### config.mk
export PLATFORM = asap7
export DESIGN_NAME = gate_bist_controller
export DESIGN_NICKNAME = d
export VERILOG_FILES = /design/src/rtl/gate_bist_controller.sv
export SDC_FILE = /design/constraint.sdc
export NUM_CORES = 1
export LEC_CHECK = 0
export CAP_MARGIN = 20
export CORE_MARGIN = 2
export CORE_UTILIZATION = 50
export CORNER = TC
export CTS_BUF_LIST = BUFx4_ASAP7_75t_R BUFx8_ASAP7_75t_R
export CTS_CLUSTER_SIZE = 8
export DETAILED_ROUTE_END_ITERATION = 8
export DONT_BUFFER_PORTS = 1
export GPL_TIMING_DRIVEN = 0
export PLACE_DENSITY = 0.7
export SYNTH_ARGS = -nofsm -noshare
export SYNTH_HDL_FRONTEND = slang
export SYNTH_SLANG_ARGS = --single-unit
export TNS_END_PERCENT = 100
### constraint.sdc
# times in ps, capacitances in fF
create_clock -name clk -period 330 [get_ports clk]
set_clock_uncertainty 15 [all_clocks]
set_input_delay 0 -clock clk [delete_from_list [all_inputs] [get_ports clk]]
set_output_delay 0 -clock clk [all_outputs]
set_load 5 [all_outputs]
### src/rtl/gate_bist_controller.sv
// rtl/gate_bist_controller.sv - self-test sequencer for a 2-input combinational gate
module gate_bist_controller #(
    parameter int SETTLE_CYCLES = 4,
    parameter int SETTLE_W      = 8
) (
    input  logic       clk,
    input  logic       resetN,
    input  logic       start,
    input  logic       abort,
    input  logic [1:0] op,
    input  logic       result,
    output logic       testIn1,
    output logic       testIn2,
    output logic       busy,
    output logic       done,
    output logic       pass,
    output logic [2:0] errorCount,
    output logic [1:0] firstFail,
    output logic       firstFailValid
);

    typedef enum logic [1:0] {
        IDLE   = 2'd0,
        SETTLE = 2'd1,
        CHECK  = 2'd2,
        DONE   = 2'd3
    } state_t;

    localparam logic [SETTLE_W-1:0] CNT_LAST = SETTLE_W'(SETTLE_CYCLES - 1);

    state_t              state, state_nxt;
    logic [1:0]          pattern;
    logic [SETTLE_W-1:0] cnt;
    logic [1:0]          op_q;
    logic                expected;
    logic                settle_end;
    logic                start_ok;

    assign settle_end = (cnt == CNT_LAST);
    assign start_ok   = start && ((state == IDLE) || (state == DONE));

    always_comb begin
        expected = 1'b0;
        case (op_q)
            2'b00: expected = pattern[0] & pattern[1];
            2'b01: expected = pattern[0] | pattern[1];
            2'b10: expected = pattern[0] ^ pattern[1];
            2'b11: expected = ~(pattern[0] & pattern[1]);
            default: expected = 1'b0;
        endcase
    end

    always_comb begin
        state_nxt = state;
        if (abort) begin
            state_nxt = IDLE;
        end else begin
            case (state)
                IDLE:    if (start) state_nxt = SETTLE;
                SETTLE:  if (settle_end) state_nxt = CHECK;
                CHECK:   state_nxt = (pattern == 2'b11) ? DONE : SETTLE;
                DONE:    if (start) state_nxt = SETTLE;
                default: state_nxt = IDLE;
            endcase
        end
    end

    always_ff @(posedge clk or negedge resetN) begin
        if (!resetN) begin
            state <= IDLE;
        end else begin
            state <= state_nxt;
        end
    end

    // Results survive abort so a partial run can still be inspected.
    always_ff @(posedge clk or negedge resetN) begin
        if (!resetN) begin
            pattern        <= 2'b00;
            cnt            <= '0;
            op_q           <= 2'b00;
            errorCount     <= 3'd0;
            firstFail      <= 2'b00;
            firstFailValid <= 1'b0;
        end else if (abort) begin
            cnt <= '0;
        end else if (start_ok) begin
            op_q           <= op;
            pattern        <= 2'b00;
            cnt            <= '0;
            errorCount     <= 3'd0;
            firstFail      <= 2'b00;
            firstFailValid <= 1'b0;
        end else if (state == SETTLE) begin
            cnt <= settle_end ? '0 : cnt + 1'b1;
        end else if (state == CHECK) begin
            if (result != expected) begin
                errorCount <= errorCount + 3'd1;
                if (!firstFailValid) begin
                    firstFail      <= pattern;
                    firstFailValid <= 1'b1;
                end
            end
            if (pattern != 2'b11) begin
                pattern <= pattern + 2'd1;
            end
        end
    end

    assign busy    = (state == SETTLE) || (state == CHECK);
    assign done    = (state == DONE);
    assign pass    = done && (errorCount == 3'd0);
    assign testIn1 = busy && pattern[0];
    assign testIn2 = busy && pattern[1];

endmodule
==> summary.md, run 1 <==
| Metric | Value |
|---|---|
| Run status | `complete, no violations` |
| Largest net degree at the start of global routing | `21` |
| Post-CTS sizing | `0` |
| Syn Std Cell Area | `approximately 18 um2` |
| Die width | `between 10 and 15 um` |
| Gate Count Post-Synth | `between 100 and 150` |
| Top FF cell, synth | `DFFASRHQNx1` |
| Sink Count | `20` |
| Worst Slack Setup Final | `between 15 and 20 ps` |
| Fmax | `between 3000 and 4000 MHz` |
| CTS Buf Count | `3` |
| Worst vdd ir | `0.00232 V` |
| Asr flop ratio synth | `100%` |
| ANT nets after route | `0` |
| ANT cells | `0` |
| H-tree depth | `1` |
| Vias in the first global route | `1239` |
| Setup TNS | `0 ps` |
| Root buf cell | `BUFx4` |
| GPL Wtd Cong | `between 0.5 and 0.6` |
| Core ar. | `between 30 and 40 um2` |
| Worst r2r src | `pattern[0]` |
| Core Rows | `21` |
| Via count | `about 1300` |
| Least-Margin Pin Slew | `~89 ps` |
| Max clock buf depth | `2` |
| Die Y | `between 10 and 15 um` |
| Final setup fails | `0` |
| Hpwl dp | `between 200 and 300 um` |
| Clock transition at the registers of the reported paths | `~22 ps` |
| Min Tclk post-route | `a little over 300 ps` |
| Max_slew headroom | `72.3%` |
| Fin util | `66.1%` |
| Design area | `22.3 um2` |
| Worst Hold Class | `primary input to flop` |
| Sequential share of the synthesized area | `about two fifths` |
| CP max stage cell | `DFFASRHQNx1` |
| Worst-Skew Late Latency | `approximately 52 ps` |
| NumNets Final | `roughly 180` |
| TritonRoute pass-1 iters | `2` |
| Max incr delay on CP | `between 80 and 90 ps` |
| DR WL/cell | `around 1.6 um` |
| Maxcap violations | `0` |
| CTS tree | `done` |
| Number of port buffers | `0` |
| Worst slack at placement | `approximately 34 ps` |
| Power per Cell Area | `~11000 mW/mm2` |
| Crit path max fanout | `7` |
| Commonest non-fill, non-tap cells in the layout | `BUFx2, DFFASRHQNx1, TIEHIx1` |
| I/O pin count | `18` |
| DRC | `0` |
| Layout area overhead | `22.8%` |
| Setup crit end kind | `flop` |
| CP Class | `flop to flop` |
| Global-route usage over all layers | `4.29%` |
| YS warnings | `1` |
| CP Launch Type | `flop` |
| First-pass GRT wire length | `562 um` |
| Worst Path Required | `between 300 and 400 ps` |
| Post-synthesis average cell area | `approximately 0.14 um2` |
| Final wirelength | `between 300 and 400 um` |
| Fillers | `188` |
| Post-CTS setup buffer count | `0` |
| DP Area | `roughly 20 um2` |
| CP arrival | `roughly 330 ps` |
| CP Cell Sequence | `OA211x2 -> AOI211x1 -> XOR2x1 -> BUFx2 -> AND4x1 -> AO211x2` |
| DR iter-0 viols | `22` |
| P_leak | `about 15 nW` |
| Fin. Hold Viols | `0` |
| Flops & latches, synth | `20` |
| Most common cell after layout, fill and taps aside | `BUFx2` |
| Die area | `around 100 um2` |
| Synth cell types | `31` |
| Initial Util | `between 50% and 60%` |
| RSZ-0062 raised after global routing | `no` |
| CP startpoint | `pattern[0]` |
| Worst hold start | `op[0]` |
| Slew Viols, Final | `0` |
| GRT overflow | `0` |
| Period utilisation layout | `94.3%` |
| Via/cell ratio | `slightly above 6` |
| Share of cells above drive strength 1 | `~37%` |
| Hold slack | `around 1.3 ps` |
[report_power, final]
| group | leakage (nW) | total, mW | switching, mW | internal [mW] |
|---|---|---|---|---|
| Combinational | 11.2 | 0.103 | 0.0601 | 0.0426 |
| Clock | 0.597 | 0.0489 | 0.0224 | 0.0266 |
| Sequential | 3.09 | 0.0854 | 0.0162 | 0.0692 |
[area by class of cell]
class	instances	area (um2)	area share, %
Tap cell	42	1.22	5.50
Sequential cell	20	7.58	34.0
Multi-Input combinational cell	87	9.49	42.6
Tie cell	20	0.875	3.93
Buffer	5	0.452	2.03
Clock buffer	4	0.481	2.16
Timing Repair Buffer	22	1.60	7.20
Inverter	13	0.569	2.55
[sequential cells by signal, indices dropped and copies added (netlist names)]
| register | count |
|---|---|
| firstFailValid | 1 |
| state | 2 |
| cnt | 8 |
| op_q | 2 |
| firstFail | 2 |
| errorCount | 3 |
| pattern | 2 |
[synthesized netlist by cell type (all sizes together) (5+ instances only)]
library cell / instances / area [um2]
OR3: 7 / 0.627
OA211: 6 / 0.700
INV: 13 / 0.569
AND3: 8 / 0.700
AND2: 7 / 0.612
AO21: 9 / 0.802
AND4: 5 / 0.539
DFFASRHQN: 20 / 7.58
NAND2: 6 / 0.525
BUF: 5 / 0.452
NOR2: 11 / 0.962
[stage by stage]
step | instances | power [mW]
after global routing | 213 | 0.245
final | 213 | 0.237
after CTS | 213 | 0.238
after floorplan | 145 | 0.171
after detailed placement | 187 | 0.180
after global placement | 187 | 0.179
[critical path, delay by kind of cell, from the launching register on]
kind | cells | cell delay, ps
XOR/XNOR | 1 | 31
flip-flops | 1 | 84
AND/OR/NAND/NOR | 1 | 31
buffers and inverters | 1 | 28
AO/OA/AOI/OAI | 3 | 107
[metal layers]
metal  track usage [%]  vias up  wire length, um
M7                   0        -                0
M5                1.08        0                6
M4                1.82       12               31
M6                   0        0                0
M2                8.77      714              128
M1                   -      505                -
M3                9.09       56              176
[kinds of logic (layout without fill, tap and decap cells)]
family / count (synthesis) / after routing / synth area share (%)
AO/OA/AOI/OAI: 31 / 31 / 21.9
XOR/XNOR: 5 / 5 / 4.50
adder cells (fa/ha/maj): 2 / 2 / 1.45
buffers and inverters: 18 / 44 / 5.63
flip-flops: 20 / 20 / 41.8
other: 1 / 20 / 0.241
AND/OR/NAND/NOR: 49 / 49 / 24.5
[timing repair]
item / 4_1_cts / 5_1_grt
setup endpoints to repair: 0 / 0
endpoints found under the hold margin: 37 / 0
hold buffers: 22 / 0
[path summary, 6_finish.rpt]
path | endpoint | slack [ps] | cells after the start
max | errorCount[2] | 19 | 6
min | op_q[0] | 1 | 5
max reg2reg | errorCount[2] | 19 | 6
min reg2reg | firstFailValid | 45 | 1
max in group asynchronous | op_q[1] | 272 | 5
min in group asynchronous | errorCount[0] | 3 | 5
No activity file was read; power rests on OpenSTA's default activity.
==> inputs of run 2 (changes only) <==
--- a/config.mk
+++ b/config.mk
@@ -5,6 +5,7 @@
 export SDC_FILE = /design/constraint.sdc
 export NUM_CORES = 1
 export LEC_CHECK = 0
+export BUFFER_PORTS_ARGS = -buffer_cell BUFx2_ASAP7_75t_R
 export CAP_MARGIN = 20
 export CORE_MARGIN = 2
 export CORE_UTILIZATION = 50
@@ -12,9 +13,8 @@
 export CTS_BUF_LIST = BUFx4_ASAP7_75t_R BUFx8_ASAP7_75t_R
 export CTS_CLUSTER_SIZE = 8
 export DETAILED_ROUTE_END_ITERATION = 8
-export DONT_BUFFER_PORTS = 1
 export GPL_TIMING_DRIVEN = 0
-export PLACE_DENSITY = 0.7
+export PLACE_DENSITY = 0.72
 export SYNTH_ARGS = -nofsm -noshare
 export SYNTH_HDL_FRONTEND = slang
 export SYNTH_SLANG_ARGS = --single-unit
==> summary.md, run 2 (synthesis results as in run 1) <==
| Metric | Value |
|---|---|
| Run status | `complete, no violations (unchanged)` |
| Worst-Skew Late Latency | `52 ps (about the same)` |
| Comb power frac | `45.4% (was 43.3%)` |
| Clock transition at the registers of the reported paths | `23 ps (was 22 ps)` |
| DR WL/cell | `1.63 um (was 1.62 um)` |
| RSZ-0062 raised after global routing | `no (unchanged)` |
| Initial Util | `53.9% (unchanged)` |
| Crit Reg-Reg Endpoint | `cnt[3] (was errorCount[2])` |
| Global-route usage over all layers | `4.67% (was 4.29%)` |
| Worst Hold Class | `primary input to flop (unchanged)` |
| Largest net degree at the start of global routing | `21 (unchanged)` |
| ANT nets after route | `0 (unchanged)` |
| DP Area | `21.4 um2 (was 20.2 um2)` |
| Largest registers | `cnt (8), errorCount (3) (unchanged)` |
| Worst Path Required | `354 ps (was 353 ps)` |
| Hold path depth | `5 (unchanged)` |
| Fin util | `68.3% (was 66.1%)` |
| Power per Cell Area | `10700 mW/mm2 (was 10600 mW/mm2)` |
| Sw frac | `41.3% (was 41.6%)` |
| R2r worst-path depth | `6 (unchanged)` |
| Worst hold start | `start (was op[0])` |
| First-pass GRT wire length | `607 um (was 562 um)` |
| R2r setup slk | `20 ps (was 19 ps)` |
| Layout area overhead | `26.8% (was 22.8%)` |
| CP Launch Type | `flop (unchanged)` |
| GPL Wtd Cong | `0.544 (was 0.504)` |
| NumNets Final | `189 (was 179)` |
| Design area | `23.0 um2 (was 22.3 um2)` |
| Sw Pwr | `0.101 mW (was 0.0987 mW)` |
| Placed Cells | `203 (was 187)` |
| DR iter-0 viols | `26 (was 22)` |
| TritonRoute pass-1 iters | `4 (was 2)` |
| Via/cell ratio | `6.14 (was 6.04)` |
| Sequential power share | `34.9% (was 36.0%)` |
| Biggest register | `cnt (unchanged)` |
| Die Y | `10.0 um (unchanged)` |
| Worst vdd ir | `0.00237 V (was 0.00232 V)` |
| H-tree depth | `1 (unchanged)` |
| Die width | `10.0 um (unchanged)` |
| Period utilisation layout | `93.9% (was 94.3%)` |
| Least-Margin Pin Slew | `87.2 ps (was 88.6 ps)` |
| Core ar. | `33.7 um2 (unchanged)` |
| Final setup fails | `0 (unchanged)` |
| Power share of the clock group | `19.8% (was 20.6%)` |
| Most common cell after layout, fill and taps aside | `BUFx2 (unchanged)` |
| Core Rows | `21 (unchanged)` |
| Crit path max fanout | `6 (was 7)` |
| ANT cells | `0 (unchanged)` |
| DRC | `0 (unchanged)` |
| Sink Count | `20 (unchanged)` |
| Number of port buffers | `16 (was 0)` |
| Fin. Hold Viols | `0 (unchanged)` |
| Setup TNS | `0 ps (unchanged)` |
| Via count | `1369 (was 1287)` |
| Fillers | `189 (was 188)` |
| Int Pwr | `0.144 mW (was 0.138 mW)` |
| CP startpoint | `state[1] (was pattern[0])` |
| Commonest non-fill, non-tap cells in the layout | `BUFx2, DFFASRHQNx1, TIEHIx1 (unchanged)` |
| Root buf cell | `BUFx4 (unchanged)` |
| Hpwl dp | `264 um (was 257 um)` |
| Worst r2r src | `state[1] (was pattern[0])` |
| GRT overflow | `0 (unchanged)` |
| Vias in the first global route | `1339 (was 1239)` |
| Setup crit end kind | `flop (unchanged)` |
| Slew Viols, Final | `0 (unchanged)` |
| Maxcap violations | `0 (unchanged)` |
| Final wirelength | `364 um (was 344 um)` |
| CP arrival | `334 ps (about the same)` |
| Max clock buf depth | `2 (unchanged)` |
| Die area | `100 um2 (unchanged)` |
| CTS Buf Count | `3 (unchanged)` |
| Finished Layout Cells | `223 (was 213)` |
| Max_slew headroom | `72.7% (was 72.3%)` |
| CP Class | `flop to flop (unchanged)` |
| Hold Crit Endpoint | `state[1] (was op_q[0])` |
| P_leak | `16.0 nW (was 14.9 nW)` |
| Min Tclk post-route | `310 ps (was 311 ps)` |
| Post-CTS setup buffer count | `0 (unchanged)` |
| Fmax | `3230 MHz (was 3210 MHz)` |
| I/O pin count | `18 (unchanged)` |
| Max reg flops | `8 (unchanged)` |
| Final Power | `0.246 mW (was 0.237 mW)` |
| CTS tree | `done (unchanged)` |
| Share of cells above drive strength 1 | `40.3% (was 36.8%)` |
[run 2: cell count changes in the layout (fill, tap and decap cells not counted)]
cell,change
BUFx2,+10
[run 2: through the flow]
stage	setup WS, ps	hold slack (ps)
6_report	20.1	2.44
5_1_grt	14.1	2.26
4_1_cts	22.9	1.13
3_5_place_dp	31.4	0.568
3_3_place_gp	32.9	0.546
2_1_floorplan	47.0	-36.2
[run 2: worst max-delay path by stage]
stage	endpoint	slack, ps	depth (start not counted)
3_5_place_dp	errorCount[2]	31	5
6_report	cnt[3]	20	6
5_1_grt	cnt[3]	14	6
3_3_place_gp	errorCount[2]	33	5
2_1_floorplan	errorCount[2]	47	5
4_1_cts	cnt[3]	23	6
[run 2: layout make-up]
type / instances / area, um2 / area share [%]
Multi-Input combinational cell: 87 / 9.49 / 41.3
Clock buffer: 4 / 0.481 / 2.09
Tie cell: 20 / 0.875 / 3.80
Sequential cell: 20 / 7.58 / 33.0
Inverter: 13 / 0.569 / 2.47
Buffer: 5 / 0.452 / 1.96
Tap cell: 42 / 1.22 / 5.32
Timing Repair Buffer: 32 / 2.33 / 10.1
[run 2: power by group through the flow]
| stage | clock, mW | combinational, mW | sequential, mW |
|---|---|---|---|
| floorplan | 0 | 0.0863 | 0.0846 |
| global placement | 0 | 0.105 | 0.0863 |
| finish | 0.0486 | 0.111 | 0.0857 |
| detailed placement | 0 | 0.106 | 0.0871 |
| global route | 0.0516 | 0.117 | 0.0866 |
| CTS | 0.0493 | 0.111 | 0.0854 |
[run 2: routing by layer]
layer / global-route usage, % / vias up / routed length, um
M7: 0 / - / 0
M6: 0 / 0 / 0
M5: 1.87 / 0 / 17
M4: 1.82 / 18 / 34
M3: 9.43 / 81 / 184
M2: 9.66 / 745 / 128
M1: - / 525 / -
[run 2: worst max-delay path, cell delays in order (launching register included)]
cell and delay (ps):
DFFASRHQNx1 81, INVx1 42, MAJx2 49, AO21x1 34, OR3x1 37, AOI221x1 16
BUFx2 21
[run 2: timing repair]
item,in CTS,in global routing
hold endpoints to repair,34,0
hold buffers,16,0
resized for setup,0,0
